Note: the PDK is modified. The flow below ran on ASAP7 with modified .lib files, in which the cells' delays, pin capacitances and power were randomly rescaled. The results are therefore not those of the original ASAP7. The other PDK files (.lef, .gds, wire RC) are unchanged.

$ cat src/rtl/microcode_sequencer_if.sv
// Microcode ROM bus between the sequencer and its asynchronous ROM.
//   rom_addr : {routine, step} address presented by the sequencer
//   rom_data : {END, control word} returned combinationally by the ROM
// Modports: master = sequencer side, slave = ROM side.
interface microcode_sequencer_if #(
    parameter int ADDR_W = 13,
    parameter int DATA_W = 64
);
    logic [ADDR_W-1:0] rom_addr;
    logic [DATA_W-1:0] rom_data;

    modport master (output rom_addr, input  rom_data);
    modport slave  (input  rom_addr, output rom_data);
endinterface

$ cat src/rtl/microcode_sequencer.sv
// Microcode sequencer for the 65C02 core: walks an addressed microcode ROM
// with a step counter, selects the next routine (RESET / NMI / IRQ / opcode)
// at each routine end and registers the control word that feeds the core.
// Ports:
//   fclk, reset       : clock, asynchronous active-high reset
//   clock_running     : advance enable (0 = stall, sequencing state holds)
//   opcode            : instruction byte, sampled at routine end
//   nmi_req           : NMI request, rising-edge sensitive
//   irq_req, irq_mask : level IRQ request and I-flag mask
//   rom               : ROM bus (rom_addr out, rom_data in, bit CW_WIDTH = END)
//   control_word      : registered control word
//   routine, step     : current routine index and micro-step
//   sync              : high while executing step 0 of an opcode routine
//   nmi_taken         : one-cycle pulse on entry to the NMI routine
//   ucode_err         : sticky, a routine ran past its last step without END
module microcode_sequencer #(
    parameter int                  OP_BITS   = 8,
    parameter int                  STEP_BITS = 4,
    parameter int                  CW_WIDTH  = 63,
    parameter logic [CW_WIDTH-1:0] CW_IDLE   = '0
) (
    input  logic                     fclk,
    input  logic                     reset,
    input  logic                     clock_running,
    input  logic [OP_BITS-1:0]       opcode,
    input  logic                     nmi_req,
    input  logic                     irq_req,
    input  logic                     irq_mask,
    microcode_sequencer_if.master    rom,
    output logic [CW_WIDTH-1:0]      control_word,
    output logic [OP_BITS:0]         routine,
    output logic [STEP_BITS-1:0]     step,
    output logic                     sync,
    output logic                     nmi_taken,
    output logic                     ucode_err
);
    localparam int R_W = OP_BITS + 1;

    localparam logic [R_W-1:0]       RT_RESET = {1'b1, {OP_BITS{1'b0}}};
    localparam logic [R_W-1:0]       RT_NMI   = RT_RESET | R_W'(1);
    localparam logic [R_W-1:0]       RT_IRQ   = RT_RESET | R_W'(2);
    localparam logic [STEP_BITS-1:0] STEP_MAX = '1;

    logic [R_W-1:0]       routine_q, routine_d;
    logic [STEP_BITS-1:0] step_q, step_d;
    logic [CW_WIDTH-1:0]  cw_q, cw_d;
    logic                 sync_q, sync_d;
    logic                 nmi_taken_q, nmi_taken_d;
    logic                 err_q, err_d;
    logic                 nmi_pend_q, nmi_pend_d;
    logic                 nmi_prev_q;

    logic                 rom_end;
    logic                 at_max;
    logic                 routine_end;
    logic [R_W-1:0]       next_routine;

    // State register
    always_ff @(posedge fclk or posedge reset) begin
        if (reset) begin
            routine_q   <= RT_RESET;
            step_q      <= '0;
            cw_q        <= CW_IDLE;
            sync_q      <= 1'b0;
            nmi_taken_q <= 1'b0;
            err_q       <= 1'b0;
            nmi_pend_q  <= 1'b0;
            nmi_prev_q  <= 1'b0;
        end else begin
            routine_q   <= routine_d;
            step_q      <= step_d;
            cw_q        <= cw_d;
            sync_q      <= sync_d;
            nmi_taken_q <= nmi_taken_d;
            err_q       <= err_d;
            nmi_pend_q  <= nmi_pend_d;
            // Edge history runs every fclk so NMI edges during a stall are kept.
            nmi_prev_q  <= nmi_req;
        end
    end

    // Next-state logic
    always_comb begin
        rom_end     = rom.rom_data[CW_WIDTH];
        at_max      = (step_q == STEP_MAX);
        routine_end = rom_end | at_max;

        if (nmi_pend_q)
            next_routine = RT_NMI;
        else if (irq_req & ~irq_mask)
            next_routine = RT_IRQ;
        else
            next_routine = {1'b0, opcode};

        routine_d   = routine_q;
        step_d      = step_q;
        cw_d        = cw_q;
        sync_d      = sync_q;
        nmi_taken_d = nmi_taken_q;
        err_d       = err_q;

        if (clock_running) begin
            cw_d = rom.rom_data[CW_WIDTH-1:0];
            if (routine_end) begin
                step_d      = '0;
                routine_d   = next_routine;
                sync_d      = ~next_routine[OP_BITS];
                nmi_taken_d = nmi_pend_q;
                if (at_max & ~rom_end)
                    err_d = 1'b1;
            end else begin
                step_d      = step_q + 1'b1;
                sync_d      = 1'b0;
                nmi_taken_d = 1'b0;
            end
        end

        // NMI is entered exactly when a pending request meets an enabled
        // routine end; a fresh edge on that same cycle re-arms the request.
        nmi_pend_d = (nmi_req & ~nmi_prev_q)
                   | (nmi_pend_q & ~(clock_running & routine_end));
    end

    // Outputs
    always_comb begin
        rom.rom_addr = {routine_q, step_q};
        control_word = cw_q;
        routine      = routine_q;
        step         = step_q;
        sync         = sync_q;
        nmi_taken    = nmi_taken_q;
        ucode_err    = err_q;
    end
endmodule

$ cat src/flat_wrapper.sv
// flat-port wrapper written by rule: the top's interface ports become plain ports
module microcode_sequencer_flat 
#(
    parameter int                  OP_BITS   = 8,
    parameter int                  STEP_BITS = 4,
    parameter int                  CW_WIDTH  = 63,
    parameter logic [CW_WIDTH-1:0] CW_IDLE   = '0
)
  (fclk, reset, clock_running, opcode, nmi_req, irq_req, irq_mask, control_word, routine, step, sync, nmi_taken, ucode_err, rom_rom_addr, rom_rom_data);
  microcode_sequencer_if #(.ADDR_W(13), .DATA_W(64)) rom_i ();
  input  logic fclk;
  input  logic reset;
  input  logic clock_running;
  input  logic [OP_BITS-1:0] opcode;
  input  logic nmi_req;
  input  logic irq_req;
  input  logic irq_mask;
  output logic [CW_WIDTH-1:0] control_word;
  output logic [OP_BITS:0] routine;
  output logic [STEP_BITS-1:0] step;
  output logic sync;
  output logic nmi_taken;
  output logic ucode_err;
  output wire logic [$bits(rom_i.rom_addr)-1:0] rom_rom_addr;
  input wire logic [$bits(rom_i.rom_data)-1:0] rom_rom_data;
  assign rom_rom_addr = rom_i.rom_addr;
  assign rom_i.rom_data = rom_rom_data;
  microcode_sequencer #(.OP_BITS(OP_BITS), .STEP_BITS(STEP_BITS), .CW_WIDTH(CW_WIDTH), .CW_IDLE(CW_IDLE)) u_core (.fclk(fclk), .reset(reset), .clock_running(clock_running), .opcode(opcode), .nmi_req(nmi_req), .irq_req(irq_req), .irq_mask(irq_mask), .rom(rom_i), .control_word(control_word), .routine(routine), .step(step), .sync(sync), .nmi_taken(nmi_taken), .ucode_err(ucode_err));
endmodule
$ cat config.mk
export PLATFORM = asap7
export DESIGN_NAME = microcode_sequencer_flat
export DESIGN_NICKNAME = d
export VERILOG_FILES = /design/src/rtl/microcode_sequencer_if.sv /design/src/rtl/microcode_sequencer.sv /design/src/flat_wrapper.sv
export SDC_FILE = /design/constraint.sdc
export NUM_CORES = 1
export LEC_CHECK = 0
export BC_NLDM_LIB_FILES = /design/modified/asap7sc7p5t_AO_RVT_FF_nldm_211120.lib /design/modified/asap7sc7p5t_INVBUF_RVT_FF_nldm_220122.lib /design/modified/asap7sc7p5t_OA_RVT_FF_nldm_211120.lib /design/modified/asap7sc7p5t_SIMPLE_RVT_FF_nldm_211120.lib /design/modified/asap7sc7p5t_SEQ_RVT_FF_nldm_220123.lib
export BUFFER_PORTS_ARGS = -buffer_cell BUFx4_ASAP7_75t_R
export CORE_MARGIN = 1.5
export CORE_UTILIZATION = 45
export CORNER = BC
export CTS_CLUSTER_DIAMETER = 10
export DETAILED_ROUTE_END_ITERATION = 6
export GPL_ROUTABILITY_DRIVEN = 1
export PLACE_DENSITY_LB_ADDON = 0.2
export SYNTH_ARGS = -nofsm -noshare
export SYNTH_HDL_FRONTEND = slang
export SYNTH_SLANG_ARGS = --single-unit
export TNS_END_PERCENT = 10
$ cat constraint.sdc
# times in ps, capacitances in fF
create_clock -name fclk -period 620 [get_ports fclk]
set_clock_uncertainty 5 [all_clocks]
set_input_delay 31 -clock fclk [delete_from_list [all_inputs] [get_ports fclk]]
set_output_delay 31 -clock fclk [all_outputs]
set_load 2 [all_outputs]
$ cat asap7_excerpts/config.mk
# From asap7/config.mk (excerpt)
# A value set with ?= is a default, which the design's own settings replace.
export DONT_USE_CELLS          = *x1p*_ASAP7* *xp*_ASAP7*
export DONT_USE_CELLS          += SDF* ICG*
export MIN_ROUTING_LAYER       ?= M2
export MIN_CLK_ROUTING_LAYER   ?= M4
export MAX_ROUTING_LAYER       ?= M7
$ cat asap7_excerpts/tech.lef
# From asap7/lef/asap7_tech_1x_201209.lef (excerpt)
LAYER M2
  TYPE ROUTING ;
  DIRECTION HORIZONTAL ;
  WIDTH 0.018 ;
  PITCH 0.045 0.036 ;
END M2
LAYER M3
  TYPE ROUTING ;
  DIRECTION VERTICAL ;
  PITCH 0.036 ;
  WIDTH 0.018 ;
END M3
LAYER M4
  TYPE ROUTING ;
  DIRECTION HORIZONTAL ;
  PITCH 0.048 ;
  WIDTH 0.024 ;
END M4
LAYER M5
  TYPE ROUTING ;
  DIRECTION VERTICAL ;
  PITCH 0.048 ;
  WIDTH 0.024 ;
END M5
LAYER M6
  TYPE ROUTING ;
  DIRECTION HORIZONTAL ;
  PITCH 0.064 ;
  WIDTH 0.032 ;
END M6
LAYER M7
  TYPE ROUTING ;
  DIRECTION VERTICAL ;
  PITCH 0.064 ;
  WIDTH 0.032 ;
  TYPE ROUTING ;
  DIRECTION VERTICAL ;
END M7
# From asap7/lef/asap7sc7p5t_28_R_1x_220121a.lef (excerpt)
SITE asap7sc7p5t
  CLASS CORE ;
  SIZE 0.054 BY 0.270 ;
END asap7sc7p5t
$ cat asap7_excerpts/setRC.tcl
# From asap7/setRC.tcl (excerpt)
# kohm/um and fF/um, for estimates until the routed wires are extracted.
set_layer_rc -layer M2 -resistance 4.62311E-02 -capacitance 1.84542E-01
set_layer_rc -layer M3 -resistance 3.63251E-02 -capacitance 1.53955E-01
set_layer_rc -layer M4 -resistance 2.03083E-02 -capacitance 1.89434E-01
set_layer_rc -layer M5 -resistance 1.93005E-02 -capacitance 1.71593E-01
set_layer_rc -layer M6 -resistance 1.18619E-02 -capacitance 1.76146E-01
set_layer_rc -layer M7 -resistance 1.25311E-02 -capacitance 1.47030E-01
set_wire_rc -signal -resistance 3.23151E-02 -capacitance 1.73323E-01
set_wire_rc -clock -resistance 5.13971E-02 -capacitance 1.44549E-01
$ cat asap7_excerpts/modified/cells.lib
/* modified .lib: these are not the original PDK's values */
/* An excerpt, not the whole library; the values are the modified ones that the flow read. It holds,
   for a selection of cell families, the type with the most instances after synthesis (run 1). It
   also covers part of the worst setup path after layout (run 1). Delay tables are given for some
   arcs of that path, cut to the rows and columns near its slews and loads. Of an arc's conditions,
   only those that set its delay on the path are kept. The other tables are samples, cut to their
   first index points. Units and nominal conditions, the same in each file, are given once.
   Everything else is left out. */
/* /design/modified/asap7sc7p5t_AO_RVT_FF_nldm_211120.lib (modified) */
library (asap7sc7p5t_AO_RVT_FF_nldm_211120) {
  delay_model : table_lookup;
  capacitive_load_unit (1,ff);
  leakage_power_unit : "1pW";
  time_unit : "1ps";
  voltage_unit : "1V";
  nom_voltage : 0.77;
  lu_table_template (delay_template_7x7_x1) {
    variable_1 : input_net_transition;
    variable_2 : total_output_net_capacitance;
  }
  cell (AO21x2_ASAP7_75t_R) {
    area : 0.10206;
    leakage_power () {
      value : 123.82;
    }
    pin (Y) {
      direction : output;
      function : "(A1 * A2) + (B)";
      timing () {
        related_pin : "A1";
        timing_sense : positive_unate;
        timing_type : combinational;
        cell_rise (delay_template_7x7_x1) {
          index_1 ("5, 10");
          index_2 ("1.44, 2.88");
          values ( \
            "10.0371, 11.733", \
            "10.6579, 12.3534" \
          );
        }
      }
    }
    pin (A1) {
      direction : input;
      capacitance : 0.613439;
    }
    pin (A2) {
      direction : input;
      capacitance : 0.629202;
    }
    pin (B) {
      direction : input;
      capacitance : 0.629453;
    }
  }
}
/* /design/modified/asap7sc7p5t_INVBUF_RVT_FF_nldm_220122.lib (modified) */
library (asap7sc7p5t_INVBUF_RVT_FF_nldm_211120) {
  lu_table_template (delay_template_7x7_x1) {
    variable_1 : input_net_transition;
    variable_2 : total_output_net_capacitance;
  }
  cell (BUFx2_ASAP7_75t_R) {
    area : 0.0729;
    leakage_power () {
      value : 65.2339;
    }
    pin (Y) {
      direction : output;
      function : "A";
      timing () {
        related_pin : "A";
        timing_sense : positive_unate;
        timing_type : combinational;
        cell_rise (delay_template_7x7_x1) {
          index_1 ("5, 10");
          index_2 ("1.44, 2.88");
          values ( \
            "8.59811, 10.1477", \
            "9.63125, 11.1769" \
          );
        }
      }
    }
    pin (A) {
      direction : input;
      capacitance : 0.600124;
    }
  }
  cell (BUFx3_ASAP7_75t_R) {
    area : 0.08748;
    pin (Y) {
      direction : output;
      function : "A";
      timing () {
        related_pin : "A";
        timing_sense : positive_unate;
        timing_type : combinational;
        cell_fall (delay_template_7x7_x1) {
          index_1 ("40, 80, 160");
          index_2 ("23.04, 46.08, 92.16");
          values ( \
            "26.8411, 38.8311, 62.7298", \
            "31.4988, 43.5162, 67.3337", \
            "37.9866, 49.9214, 73.7764" \
          );
        }
      }
    }
    pin (A) {
      direction : input;
      capacitance : 0.721254;
    }
  }
  cell (BUFx4_ASAP7_75t_R) {
    area : 0.10206;
    pin (Y) {
      direction : output;
      function : "A";
      timing () {
        related_pin : "A";
        timing_sense : positive_unate;
        timing_type : combinational;
        cell_rise (delay_template_7x7_x1) {
          index_1 ("5, 10, 20");
          index_2 ("2.88, 5.76");
          values ( \
            "12.021, 13.8081", \
            "13.0602, 14.8901", \
            "15.1483, 16.9205" \
          );
        }
      }
    }
    pin (A) {
      direction : input;
      capacitance : 0.605245;
    }
  }
  cell (INVx1_ASAP7_75t_R) {
    area : 0.04374;
    leakage_power () {
      value : 24.4622;
    }
    pin (Y) {
      direction : output;
      function : "!A";
    }
    pin (A) {
      direction : input;
      capacitance : 0.642693;
    }
  }
  cell (INVx3_ASAP7_75t_R) {
    area : 0.0729;
    pin (Y) {
      direction : output;
      function : "!A";
      timing () {
        related_pin : "A";
        timing_sense : negative_unate;
        timing_type : combinational;
        cell_fall (delay_template_7x7_x1) {
          index_1 ("5, 10, 20");
          index_2 ("23.04, 46.08, 92.16");
          values ( \
            "19.3659, 35.9771, 69.1897", \
            "20.85, 37.4932, 70.6392", \
            "23.8565, 40.3791, 73.5226" \
          );
        }
      }
    }
    pin (A) {
      direction : input;
      capacitance : 1.84188;
    }
  }
}
/* /design/modified/asap7sc7p5t_OA_RVT_FF_nldm_211120.lib (modified) */
library (asap7sc7p5t_OA_RVT_FF_nldm_211120) {
  lu_table_template (delay_template_7x7_x1) {
    variable_1 : input_net_transition;
    variable_2 : total_output_net_capacitance;
  }
  power_lut_template (power_template_7x7_x1) {
    variable_1 : input_transition_time;
    variable_2 : total_output_net_capacitance;
  }
  cell (OA21x2_ASAP7_75t_R) {
    area : 0.10206;
    leakage_power () {
      value : 120.761;
    }
    pin (Y) {
      direction : output;
      function : "(A1 * B) + (A2 * B)";
      timing () {
        related_pin : "B";
        timing_sense : positive_unate;
        timing_type : combinational;
        when : "(A1 * !A2)";
        cell_rise (delay_template_7x7_x1) {
          index_1 ("20, 40");
          index_2 ("1.44, 2.88");
          values ( \
            "14.388, 16.3227", \
            "16.5019, 18.4871" \
          );
        }
      }
      internal_power () {
        related_pin : "B";
        when : "(!A1 * A2)";
        rise_power (power_template_7x7_x1) {
          index_1 ("5, 10");
          index_2 ("1.44, 2.88, 5.76");
          values ( \
            "0.360393, 0.377071, 0.395656", \
            "0.3506, 0.366171, 0.385744" \
          );
        }
      }
    }
    pin (A1) {
      direction : input;
      capacitance : 0.643091;
    }
    pin (A2) {
      direction : input;
      capacitance : 0.67443;
    }
    pin (B) {
      direction : input;
      capacitance : 0.661774;
    }
  }
}
/* /design/modified/asap7sc7p5t_SIMPLE_RVT_FF_nldm_211120.lib (modified) */
library (asap7sc7p5t_SIMPLE_RVT_FF_nldm_250407) {
  lu_table_template (delay_template_7x7) {
    variable_1 : input_net_transition;
    variable_2 : total_output_net_capacitance;
  }
  power_lut_template (power_template_7x7) {
    variable_1 : input_transition_time;
    variable_2 : total_output_net_capacitance;
  }
  cell (AND3x1_ASAP7_75t_R) {
    area : 0.08748;
    cell_leakage_power : 76.7339;
    leakage_power () {
      value : 76.7339;
    }
    pin (Y) {
      direction : output;
      function : "(A * B * C)";
      timing () {
        related_pin : "A";
        timing_sense : positive_unate;
        timing_type : combinational;
        cell_rise (delay_template_7x7) {
          index_1 ("5, 10");
          index_2 ("0.72, 1.44, 2.88");
          values ( \
            "12.6672, 14.7259, 18.2413", \
            "13.677, 15.7243, 19.2343" \
          );
        }
      }
    }
    pin (A) {
      direction : input;
      capacitance : 0.542257;
    }
    pin (B) {
      direction : input;
      capacitance : 0.508331;
    }
    pin (C) {
      direction : input;
      capacitance : 0.535696;
    }
  }
  cell (NAND2x1_ASAP7_75t_R) {
    area : 0.08748;
    cell_leakage_power : 48.9253;
    leakage_power () {
      value : 48.9253;
    }
    pin (Y) {
      direction : output;
      function : "(!A) + (!B)";
      timing () {
        related_pin : "A";
        timing_sense : negative_unate;
        timing_type : combinational;
        cell_rise (delay_template_7x7) {
          index_1 ("80, 160");
          index_2 ("0.72, 1.44");
          values ( \
            "19.4593, 22.9338", \
            "27.4558, 32.0671" \
          );
        }
      }
      internal_power () {
        related_pin : "B";
        rise_power (power_template_7x7) {
          index_1 ("5, 10");
          index_2 ("0.72, 1.44, 2.88");
          values ( \
            "0.481725, 0.526681, 0.567815", \
            "0.439362, 0.478366, 0.523733" \
          );
        }
      }
    }
    pin (A) {
      direction : input;
      capacitance : 1.07898;
    }
    pin (B) {
      direction : input;
      capacitance : 1.08055;
    }
  }
  cell (NOR2x1_ASAP7_75t_R) {
    area : 0.08748;
    cell_leakage_power : 47.2491;
    leakage_power () {
      value : 47.2491;
    }
    pin (Y) {
      direction : output;
      function : "(!A * !B)";
      timing () {
        related_pin : "A";
        timing_sense : negative_unate;
        timing_type : combinational;
        cell_rise (delay_template_7x7) {
          index_1 ("5, 10");
          index_2 ("0.72, 1.44, 2.88");
          values ( \
            "6.93307, 8.86336, 12.6387", \
            "8.1784, 10.1703, 13.9646" \
          );
        }
      }
    }
    pin (A) {
      direction : input;
      capacitance : 1.06765;
    }
    pin (B) {
      direction : input;
      capacitance : 1.08211;
    }
  }
  cell (OR3x1_ASAP7_75t_R) {
    area : 0.08748;
    cell_leakage_power : 56.7892;
    leakage_power () {
      value : 56.7892;
    }
    pin (Y) {
      direction : output;
      function : "(A) + (B) + (C)";
      timing () {
        related_pin : "A";
        timing_sense : positive_unate;
        timing_type : combinational;
        cell_rise (delay_template_7x7) {
          index_1 ("5, 10, 20");
          index_2 ("0.72, 1.44");
          values ( \
            "5.79161, 6.99834", \
            "6.60748, 7.81573", \
            "7.72189, 8.94754" \
          );
        }
      }
    }
    pin (A) {
      direction : input;
      capacitance : 0.823656;
    }
    pin (B) {
      direction : input;
      capacitance : 0.772616;
    }
    pin (C) {
      direction : input;
      capacitance : 0.814298;
    }
  }
  cell (TIEHIx1_ASAP7_75t_R) {
    area : 0.04374;
    cell_leakage_power : 1.02917;
    leakage_power () {
      value : 1.02917;
    }
    pin (H) {
      direction : output;
      function : "1";
    }
  }
}
/* /design/modified/asap7sc7p5t_SEQ_RVT_FF_nldm_220123.lib (modified) */
library (asap7sc7p5t_SEQ_RVT_FF_nldm_220123) {
  lu_table_template (delay_template_7x7) {
    variable_1 : input_net_transition;
    variable_2 : total_output_net_capacitance;
  }
  power_lut_template (passive_power_template_7x1) {
    variable_1 : input_transition_time;
  }
  cell (DFFASRHQNx1_ASAP7_75t_R) {
    area : 0.37908;
    leakage_power () {
      value : 131.563;
    }
    pin (QN) {
      direction : output;
      function : "IQN";
      timing () {
        related_pin : "CLK";
        timing_sense : non_unate;
        timing_type : rising_edge;
        cell_rise (delay_template_7x7) {
          index_1 ("5, 10, 20");
          index_2 ("0.72, 1.44, 2.88");
          values ( \
            "30.6634, 33.5949, 38.4335", \
            "31.921, 34.8608, 39.7017", \
            "34.1684, 37.1086, 41.9491" \
          );
        }
      }
    }
    pin (CLK) {
      direction : input;
      capacitance : 0.593719;
      internal_power () {
        when : "(!D * !RESETN * !SETN * !QN)";
        rise_power (passive_power_template_7x1) {
          index_1 ("5, 10, 20");
          values ( \
            "0.55527, 0.547236, 0.539454" \
          );
        }
      }
    }
    pin (D) {
      direction : input;
      capacitance : 0.735646;
    }
    pin (RESETN) {
      direction : input;
      capacitance : 0.947433;
    }
    pin (SETN) {
      direction : input;
      capacitance : 1.37406;
    }
    ff (IQN,IQNN) {
      clear : "!SETN";
      clocked_on : "CLK";
      next_state : "!D";
      preset : "!RESETN";
    }
  }
}
# results with the modified .lib
Cells and area after synthesis (run 1), for the excerpt's cell types

Instances and area:

| cell                          | number | area of all instances (um^2) |
|---|---|---|
| INVx1                         | 84     | 3.674 |
| DFFASRHQNx1                   | 81     | 30.705 |
| OA21x2                        | 68     | 6.940 |
| NAND2x1                       | 65     | 5.686 |
| BUFx2                         | 24     | 1.750 |
| AO21x2                        | 8      | 0.816 |
| AND3x1                        | 7      | 0.612 |
| OR3x1                         | 2      | 0.175 |
| BUFx3                         | 1      | 0.087 |
| NOR2x1                        | 1      | 0.087 |
| INVx3                         | 1      | 0.073 |
| TIEHIx1                       | 1      | 0.044 |
| types not in the excerpt (11) | 19     | 2.129 |
| total                         | 362    | 52.780 |

Cell delays on the worst setup path of the routed design (run 1)

With extracted wires. A load is pins plus wire; the timer also models wire resistance, so a delay can differ from the table's value at that load.

Path kind: input port to flip-flop
Input arrival: 31.0 ps

Arc by arc:

| cell    | pins   | edge in and out | input wire delay (ps) | input slew (ps) | output load (fF) | arc delay (ps) |
|---|---|---|---|---|---|---|
| BUFx2   | A to Y | rise to rise    | 0.1                   | 0.2             | 0.67             | 6.8 |
| BUFx4   | A to Y | rise to rise    | 0.0                   | 3.6             | 5.34             | 13.0 |
| INVx3   | A to Y | rise to fall    | 0.4                   | 9.4             | 55.45            | 35.2 |
| BUFx3   | A to Y | fall to fall    | 13.4                  | 106.1           | 71.81            | 51.9 |
| NAND2x1 | A to Y | fall to rise    | 13.3                  | 99.9            | 0.92             | 22.5 |
| OA21x2  | B to Y | rise to rise    | 0.1                   | 22.9            | 0.95             | 14.0 |

Data arrival time: 201.9 ps
Required time: 634.3 ps
Slack: 432.4 ps

# results with the modified .lib
==> flow_summary.toml, run 1 <==
[run]
drv_cap = 0

[clock_network]
cts_resized = 0
cts_buffers = 9
cts_tree = "built"
cts-root-buf = "BUFx4"
cts.clk_slew.worst_paths_ps = 14
clock_path_buffers = 2
clock_latency_ps = 32
cts_setup_buffers = 0
h-tree-depth = 3
cts.sinks = 81
hold_buffers = 2

[final_layout]
stdcell_area_um2 = 75.52
drive_above_1_share = 0.4470
final_nets = 677
num_antenna_cells = 0
nFillCells = 660
area_growth_pct = 43.09

[worst_setup_path]
crit_type = "input port to flop"
cp_max_fo = 76
worstPathArrival_ps = 202
cpPeakStageDelay_ps = 52
critPathCaptureType = "flop"
crit_chain = "BUFx2 -> BUFx4 -> INVx3 -> BUFx3 -> NAND2x1 -> OA21x2"
crit_family = "buffers and inverters"
cp_slowest_cell = "BUFx3"
worst_ep_required_time_ps = 634
critPathBufInv = 4
worst_setup_path_start_kind = "input port"
ff2ff_setup_slack_ps = 487

[power]
powerDensity_nw_per_um2 = 8631
total_power_w = 0.0006519
peakVddDrop_uv = 4136
p_leak_nw = 29.75

[drt]
wl_per_cell_um = 1.695
detail-route-antenna-nets = 0
first_pass_iters = 2
avgViaCountPerCell = 5.663
drt_iter0_drc = 99
wirelength_um = 1156
vias = 3862
drc = 0

[place]
place_hpwl_um = 933.5
io_buffers = 169
globalplace.congestion = 0.5335
dpl_cell_area_um2 = 73.92

[logic_synthesis]
synth-seq-cells = 81
avgSynthCellArea_um2 = 0.1458
syn_area_um2 = 52.78
syn_inst = 362
yosys_warnings = 1
ys_seq_area_frac = 0.5818
synth_cell_types = 23

[floorplan]
pin_count = 170
die_area_um2 = 191.2
core.rowCount = 39
fp.dieW_um = 13.83
die_y_um = 13.83
initial_core_util = 0.4641
fp.coreArea_um2 = 113.7

[grt]
grt_max_degree = 77
gr-total-overflow = 0
grt_pass1_wl_um = 1861
grt_pass1_vias = 3744
grt_usage = 0.07417

[sta]
post-route-period-util = 0.3027
grt_setup_unrepaired = "no"
drv_slew = 0
setup_violations = 0
max_freq_ghz = 5.329
fin_tns_setup_ps = 0
tightestPinTransition_ps = 140.1
hold_viol = 0
finalCriticalPeriod_ps = 187.6
slew_headroom = 0.5622

[status]
status = "finished, final reports clean"

[worst_hold_path]
hold_path.class = "input port to flop"
## cells in the final DEF, fill, tap and decap left out, drive strengths merged
cell type | synthesis | routed
AOI21 | 1 | 1
AO22 | 2 | 2
DFFASRHQN | 81 | 81
INV | 85 | 92
AO21 | 14 | 14
OA21 | 68 | 68
TIEHI | 1 | 81
OR4 | 2 | 2
NAND2 | 65 | 65
AND3 | 7 | 7
OR3 | 3 | 3
AOI211 | 1 | 1
NOR2 | 1 | 1
BUF | 27 | 182
AND4 | 1 | 1
OAI21 | 2 | 2
AND5 | 1 | 1
## synth_stat cells
library cell / n / area (µm²)
NAND2x1: 65 / 5.686
BUFx4f: 2 / 0.2333
OR3x1: 2 / 0.1750
AO22x1: 2 / 0.2624
TIEHIx1: 1 / 0.04374
AO21x1: 6 / 0.5249
AOI211x1: 1 / 0.1750
OA21x2: 68 / 6.940
AND4x2: 1 / 0.1166
AND5x1: 1 / 0.1166
AND3x1: 7 / 0.6124
INVx3: 1 / 0.07290
OAI21x1: 2 / 0.2333
BUFx2: 24 / 1.750
OR3x4: 1 / 0.1312
BUFx3: 1 / 0.08748
OR4x2: 1 / 0.1166
DFFASRHQNx1: 81 / 30.71
OR4x1: 1 / 0.1021
INVx1: 84 / 3.674
AOI21x1: 1 / 0.1166
NOR2x1: 1 / 0.08748
AO21x2: 8 / 0.8165
## cells by family after synthesis
family	count (synthesis)	synth area share
buffers and inverters	112	0.1102
and+or+nand+nor	80	0.1354
other	1	0.0008287
AOI/OAI and AO/OA	88	0.1718
DFF	81	0.5818
## where the power goes
group / leakage, nW / switching, W / internal (W) / total [W]
Combinational: 22.3 / 0.0000582 / 0.000126 / 0.000185
Clock: 0.795 / 0.0000774 / 0.0000694 / 0.000147
Sequential: 6.70 / 0.0000140 / 0.000307 / 0.000321
## per-stage QoR
stage            util  instances  worst slack, ps  hold slack (ps)
5_1_grt        0.6641        682            428.0           0.8477
6_report       0.6641        682            432.4            2.656
4_1_cts        0.6641        682            444.2            1.571
3_5_place_dp   0.6500        664            419.4            26.14
3_3_place_gp   0.6500        664            422.7            25.87
2_1_floorplan       -        442            358.5            17.72
## metal layers
| layer | track usage | vias to the layer above | wire length, µm |
|---|---|---|---|
| M6 | 0 | 0 | 0 |
| M1 | - | 1479 | - |
| M5 | 0.04759 | 0 | 104 |
| M2 | 0.1526 | 2018 | 416 |
| M7 | 0 | - | 0 |
| M3 | 0.1318 | 252 | 504 |
| M4 | 0.03819 | 113 | 130 |
## flip-flops by register name, summed over array words and instances (netlist names)
signal	cells
u_core.nmi_prev_q	1
u_core.control_word	63
u_core.nmi_pend_q	1
u_core.nmi_taken	1
u_core.ucode_err	1
u_core.step	4
u_core.routine	9
u_core.sync	1
## final timing paths
kind,from,end,cells past startpoint
max,clock_running,u_core.control_word[26],6
min,nmi_req,u_core.nmi_prev_q,2
max reg2reg,u_core.step[0],u_core.routine[1],4
min reg2reg,u_core.sync,u_core.sync,1
max in group asynchronous,reset,u_core.routine[8],3
min in group asynchronous,reset,u_core.control_word[3],2
## cell type report
type	instances	area, µm²	share of cell area
Sequential cell	81	30.71	0.4066
Timing Repair Buffer	173	17.57	0.2326
Multi-Input combinational cell	168	16.21	0.2147
Inverter	85	3.762	0.04981
Tie cell	81	3.543	0.04691
Tap cell	78	2.274	0.03012
Clock buffer	9	0.9185	0.01216
Clock inverter	7	0.5395	0.007143
Note: power is estimated with default switching activity, not from simulation.
==> run 2, diff against run 1 <==
--- a/config.mk
+++ b/config.mk
@@ -5,6 +5,7 @@
 export SDC_FILE = /design/constraint.sdc
 export NUM_CORES = 1
 export LEC_CHECK = 0
+export ABC_AREA = 1
 export BC_NLDM_LIB_FILES = /design/modified/asap7sc7p5t_AO_RVT_FF_nldm_211120.lib /design/modified/asap7sc7p5t_INVBUF_RVT_FF_nldm_220122.lib /design/modified/asap7sc7p5t_OA_RVT_FF_nldm_211120.lib /design/modified/asap7sc7p5t_SIMPLE_RVT_FF_nldm_211120.lib /design/modified/asap7sc7p5t_SEQ_RVT_FF_nldm_220123.lib
 export BUFFER_PORTS_ARGS = -buffer_cell BUFx4_ASAP7_75t_R
 export CORE_MARGIN = 1.5
==> constraint.sdc (replaced) <==
# times in ps, capacitances in fF
create_clock -name fclk -period 165 [get_ports fclk]
set_clock_uncertainty 5 [all_clocks]
set_input_delay 8.25 -clock fclk [delete_from_list [all_inputs] [get_ports fclk]]
set_output_delay 8.25 -clock fclk [all_outputs]
set_load 2 [all_outputs]
# results with the modified .lib
==> flow_summary.toml, run 2 <==
[power]
p_leak_nw = 34.87
power.switching_w = 0.0006409
combPwrFrac = 0.364
switching_share = 0.2370
seqPwrFrac = 0.438
internal_power_w = 0.002064
clock_power_share = 0.198
peakVddDrop_uv = 13820
powerDensity_nw_per_um2 = 29260

[worst_setup_path]
ff2ff_setup_slack_ps = 33
cp_max_fo = 10
worstPathArrival_ps = 147
critPathCaptureType = "flop"
r2r_cells = 5
r2r-start = "u_core.step[1]"
worst_setup_path_start_kind = "flop"
crit_type = "flop to flop"
worst_ep_required_time_ps = 181
timing.rr.end = "u_core.routine[0]"

[logic_synthesis]
synth-seq-cells = 81
ys_seq_area_frac = 0.5737
synthTopCellsByCount = "INVx1, DFFASRHQNx1, AO21x1"
synth_top_area_share = 0.5737
synth.most_common_cell = "INVx1"
yosys_warnings = 1
synth-main-ff-cell = "DFFASRHQNx1"
synthTopCellsByArea = "DFFASRHQNx1, AO21x1, NOR2x1"
syn_inst = 377
avgSynthCellArea_um2 = 0.1420
yosysTopAreaCell = "DFFASRHQNx1"
synth_cell_types = 19
async_flop_share = 1.000
syn_area_um2 = 53.52

[clock_network]
cts_setup_buffers = 0
h-tree-depth = 3
cts_buffers = 9
cts.clk_slew.worst_paths_ps = 14
cts_tree = "built"
clock_path_buffers = 2
clock_latency_ps = 31
cts-root-buf = "BUFx4"
cts.sinks = 81

[final_layout]
largest_reg_flops = 63
drive_above_1_share = 0.5065
nFillCells = 516
final_common_cell = "BUFx2"
area_growth_pct = 72.71
stdcell_area_um2 = 92.44
layout_common_cells = "BUFx2, BUFx4, INVx1"
final_nets = 914
num_antenna_cells = 0

[sta]
max_freq_ghz = 7.601
finalCriticalPeriod_ps = 131.6
tightestPinTransition_ps = 76.20
setup_violations = 0
hold_viol = 0
post-route-period-util = 0.7974
slew_headroom = 0.7619
fin_tns_setup_ps = 0
grt_setup_unrepaired = "no"
drv_slew = 0

[floorplan]
core.rowCount = 39
pin_count = 170
fp.coreArea_um2 = 114.3
fp.dieW_um = 13.91
die_area_um2 = 193.3
die_y_um = 13.91
initial_core_util = 0.4683

[place]
globalplace.congestion = 0.5418
io_buffers = 169
place_hpwl_um = 982.8
dpl_cell_area_um2 = 74.88

[worst_hold_path]
hp-start = "clock_running"
hold_path.class = "input port to flop"
hold_end = "u_core.routine[8]"
hold_depth = 3

[grt]
grt_pass1_wl_um = 2187
grt_max_degree = 51
grt_usage = 0.08705
gr-total-overflow = 0
grt_pass1_vias = 4449

[drt]
detail-route-antenna-nets = 0
drt_iter0_drc = 75
wirelength_um = 1516
vias = 4938
drc = 0
wl_per_cell_um = 1.650
avgViaCountPerCell = 5.373
first_pass_iters = 4

[run]
drv_cap = 0

[status]
status = "finished, final reports clean"
run 2: cell count changes in the layout (fill, tap and decap cells not counted), sizes merged, moves of 6 or more:
cell   before  now
BUF       182  408
AOI21       1   21
AND3        7    1
AO21       14   66
OA21       68    1
NAND2      65   14
NOR2        1   63
run 2: kinds of logic (layout without fill, tap and decap cells):
| family | after synthesis | in the layout | share of synthesized area |
|---|---|---|---|
| DFF | 81 | 81 | 0.5737 |
| AOI/OAI and AO/OA | 94 | 94 | 0.1686 |
| other | 1 | 81 | 0.0008172 |
| and+or+nand+nor | 85 | 85 | 0.1411 |
| buffers and inverters | 116 | 500 | 0.1158 |
run 2: worst max-delay path by stage:
| stage | from | endpoint |
|---|---|---|
| 6_report | u_core.step[1] | u_core.routine[0] |
| 5_1_grt | u_core.step[1] | u_core.routine[0] |
| 4_1_cts | u_core.step[1] | u_core.sync |
| 3_5_place_dp | u_core.step[1] | u_core.sync |
| 3_3_place_gp | u_core.step[1] | u_core.nmi_taken |
| 2_1_floorplan | reset | u_core.routine[8] |
run 2: cell type report:
cell class | instances | area [µm²] | share of cell area
Multi-Input combinational cell | 179 | 16.58 | 0.1793
Sequential cell | 81 | 30.71 | 0.3322
Tie cell | 81 | 3.543 | 0.03833
Clock buffer | 10 | 0.9914 | 0.01073
Tap cell | 78 | 2.274 | 0.02461
Timing Repair Buffer | 398 | 34.16 | 0.3696
Inverter | 86 | 3.805 | 0.04117
Clock inverter | 6 | 0.3791 | 0.004101
run 2: power groups by stage:
stage / clock network, W / registers (W) / logic (W)
2_1_floorplan: 0 / 0.00120 / 0.000396
3_3_place_gp: 0 / 0.00120 / 0.000757
3_5_place_dp: 0 / 0.00121 / 0.000762
4_1_cts: 0.000538 / 0.00119 / 0.000900
5_1_grt: 0.000558 / 0.00119 / 0.00102
6_report: 0.000535 / 0.00119 / 0.000984
run 2: worst max-delay path, cell delays in order, from the launching register on:
cell and delay (ps):
DFFASRHQNx1 45, OR2x2 14, OAI21x1 29, AOI21x1 9, AOI21x1 7, BUFx2 9
run 2: through the flow:
step	hold WS (ps)	instances	worst slack, ps	util	total power, W
floorplan	-5.027	457	37.08	-	0.001599
global placement	6.444	681	42.40	0.6552	0.001962
detailed placement	6.486	681	41.48	0.6552	0.001969
CTS	-19.30	837	39.17	0.7565	0.002624
global route	0.4506	919	28.72	0.8088	0.002764
finish	0.2862	919	33.43	0.8088	0.002704
run 2: repair_timing:
item                                    in CTS  in global routing
gates resized for setup                      0                  0
endpoints found under the setup margin       0                  0
hold endpoints to repair                    94                 46
hold buffers                               140                 82
run 2: metal layers:
metal  vias up  share of wire  routed length (µm)  GRT usage
M1        1951              -                   -          -
M6           0              0                   0          0
M5           2          0.054                  82    0.03589
M2        2555           0.32                 485     0.1744
M3         326           0.53                 796     0.1791
M4         104           0.10                 151    0.03801
M7           -              0                   0          0
==> run 3, diff against run 2 <==
--- a/config.mk
+++ b/config.mk
@@ -5,7 +5,7 @@
 export SDC_FILE = /design/constraint.sdc
 export NUM_CORES = 1
 export LEC_CHECK = 0
-export ABC_AREA = 1
+export ABC_AREA = 0
 export BC_NLDM_LIB_FILES = /design/modified/asap7sc7p5t_AO_RVT_FF_nldm_211120.lib /design/modified/asap7sc7p5t_INVBUF_RVT_FF_nldm_220122.lib /design/modified/asap7sc7p5t_OA_RVT_FF_nldm_211120.lib /design/modified/asap7sc7p5t_SIMPLE_RVT_FF_nldm_211120.lib /design/modified/asap7sc7p5t_SEQ_RVT_FF_nldm_220123.lib
 export BUFFER_PORTS_ARGS = -buffer_cell BUFx4_ASAP7_75t_R
 export CORE_MARGIN = 1.5
==> constraint.sdc (replaced) <==
# times in ps, capacitances in fF
create_clock -name fclk -period 130 [get_ports fclk]
set_clock_uncertainty 5 [all_clocks]
set_input_delay 6.5 -clock fclk [delete_from_list [all_inputs] [get_ports fclk]]
set_output_delay 6.5 -clock fclk [all_outputs]
set_load 2 [all_outputs]
# results with the modified .lib
==> flow_summary.toml, run 3 (same netlist as run 1, synthesis figures left out) <==
[status]
status = "finished, final reports clean"

[grt]
grt_pass1_vias = 4492
gr-total-overflow = 0
grt_usage = 0.08642
grt_pass1_wl_um = 2182
grt_max_degree = 71

[floorplan]
die_y_um = 13.83
core.rowCount = 39
die_area_um2 = 191.2
pin_count = 170
fp.coreArea_um2 = 113.7
fp.dieW_um = 13.83
initial_core_util = 0.4641

[clock_network]
clock_path_buffers = 2
cts_setup_buffers = 0
h-tree-depth = 3
cts-root-buf = "BUFx4"
cts_buffers = 9
cts_tree = "built"
hold_buffers = 139
cts_resized = 0
cts.clk_slew.worst_paths_ps = 14
clock_latency_ps = 31
cts.sinks = 81

[power]
powerDensity_nw_per_um2 = 36580
power.switching_w = 0.0007522
seqPwrFrac = 0.451
internal_power_w = 0.002623
combPwrFrac = 0.353
p_leak_nw = 37.86
clock_power_share = 0.195
switching_share = 0.2228
peakVddDrop_uv = 21400

[sta]
slew_headroom = 0.7029
setup_violations = 0
hold_viol = 0
finalCriticalPeriod_ps = 120.6
grt_setup_unrepaired = "no"
timing.hold.ws_ps = 1.511
setup_slack_ps = 9.355
post-route-period-util = 0.9280
drv_slew = 0
max_freq_ghz = 8.289
tightestPinTransition_ps = 95.09
fin_tns_setup_ps = 0

[drt]
avgViaCountPerCell = 5.444
drc = 0
drt_iter0_drc = 29
wl_per_cell_um = 1.634
first_pass_iters = 4
vias = 4927
detail-route-antenna-nets = 0
wirelength_um = 1479

[final_layout]
nFillCells = 484
largest_reg_flops = 63
area_growth_pct = 74.86
drive_above_1_share = 0.5961
num_antenna_cells = 0
regArea_um2 = 30.71
fin_util = 0.8115
final_common_cell = "BUFx2"
final_nets = 901
multi_input_area_um2 = 16.21
layout_common_cells = "BUFx2, BUFx4, INVx1"

[worst_setup_path]
worst_ep_required_time_ps = 145
crit_start = "u_core.step[3]"
worst_setup_path_start_kind = "flop"
crit_type = "flop to flop"
critPathCaptureType = "flop"
cpPeakStageDelay_ps = 39
crit_chain = "OR4x1 -> AOI21x1 -> AND3x1 -> AO21x2"
r2r-start = "u_core.step[3]"
worstPathArrival_ps = 135
cp_slowest_cell = "DFFASRHQNx1"
cp_max_fo = 10

[place]
globalplace.congestion = 0.5147
place_hpwl_um = 949.6
pre_cts_ws_ps = 12.94
io_buffers = 169

[run]
drv_cap = 0

[worst_hold_path]
hold_path.class = "input port to async pin"
[run 3: changes by cell type in the layout (fill, tap and decap cells not counted), sizes merged, moves of 3 or more]
cell,previous run,this run
AND2,3,0
AND3,1,7
AO21,66,14
AOI21,21,1
NAND2,14,65
NOR2,63,1
OA21,1,68
OAI21,6,2
OR2,3,0
OR3,0,3
[run 3: power groups by stage]
stage / clock [W] / sequential (W) / combinational (W)
2_1_floorplan: 0 / 0.00155 / 0.000458
3_3_place_gp: 0 / 0.00155 / 0.000914
3_5_place_dp: 0 / 0.00155 / 0.000920
4_1_cts: 0.000668 / 0.00152 / 0.00109
5_1_grt: 0.000693 / 0.00153 / 0.00123
6_report: 0.000660 / 0.00152 / 0.00119
[run 3: through the flow]
step | cell area, µm² | power, W | cells
CTS | 86.53 | 0.003282 | 826
floorplan | 56.29 | 0.002012 | 442
global route | 92.29 | 0.003449 | 905
global placement | 75.09 | 0.002463 | 672
detailed placement | 75.09 | 0.002471 | 672
finish | 92.29 | 0.003376 | 905
[run 3: layer usage]
layer | part of all wire | global-route usage | wire length (µm)
M7 | 0 | 0 | 0
M6 | 0 | 0 | 0
M5 | 0.063 | 0.03753 | 93
M4 | 0.11 | 0.04227 | 168
M3 | 0.51 | 0.1746 | 751
M2 | 0.31 | 0.1705 | 465
[run 3: path summary, 6_finish.rpt]
path / slack, ps / cells past startpoint / endpoint
max: 9 / 4 / u_core.routine[2]
min: 2 / 5 / u_core.control_word[19]
max reg2reg: 9 / 4 / u_core.routine[2]
min reg2reg: 26 / 1 / u_core.ucode_err
max in group asynchronous: 92 / 5 / u_core.control_word[37]
min in group fclk: 2 / 5 / u_core.nmi_prev_q
[run 3: area by class of cell]
type	instances	share of cell area
well taps	78	0.02464
clock inverters	6	0.004265
repair buffers	397	0.3736
clock buffers	9	0.009953
tie cells	81	0.03839
multi-input cells	168	0.1757
flip-flops and latches	81	0.3327
inverters	85	0.04076
[run 3: worst max-delay path: cells and delay by family, from the launching register on]
kind / cells / cell delay (ps)
flip-flops: 1 / 39
AND/OR/NAND/NOR: 2 / 38
AO/OA/AOI/OAI: 2 / 25
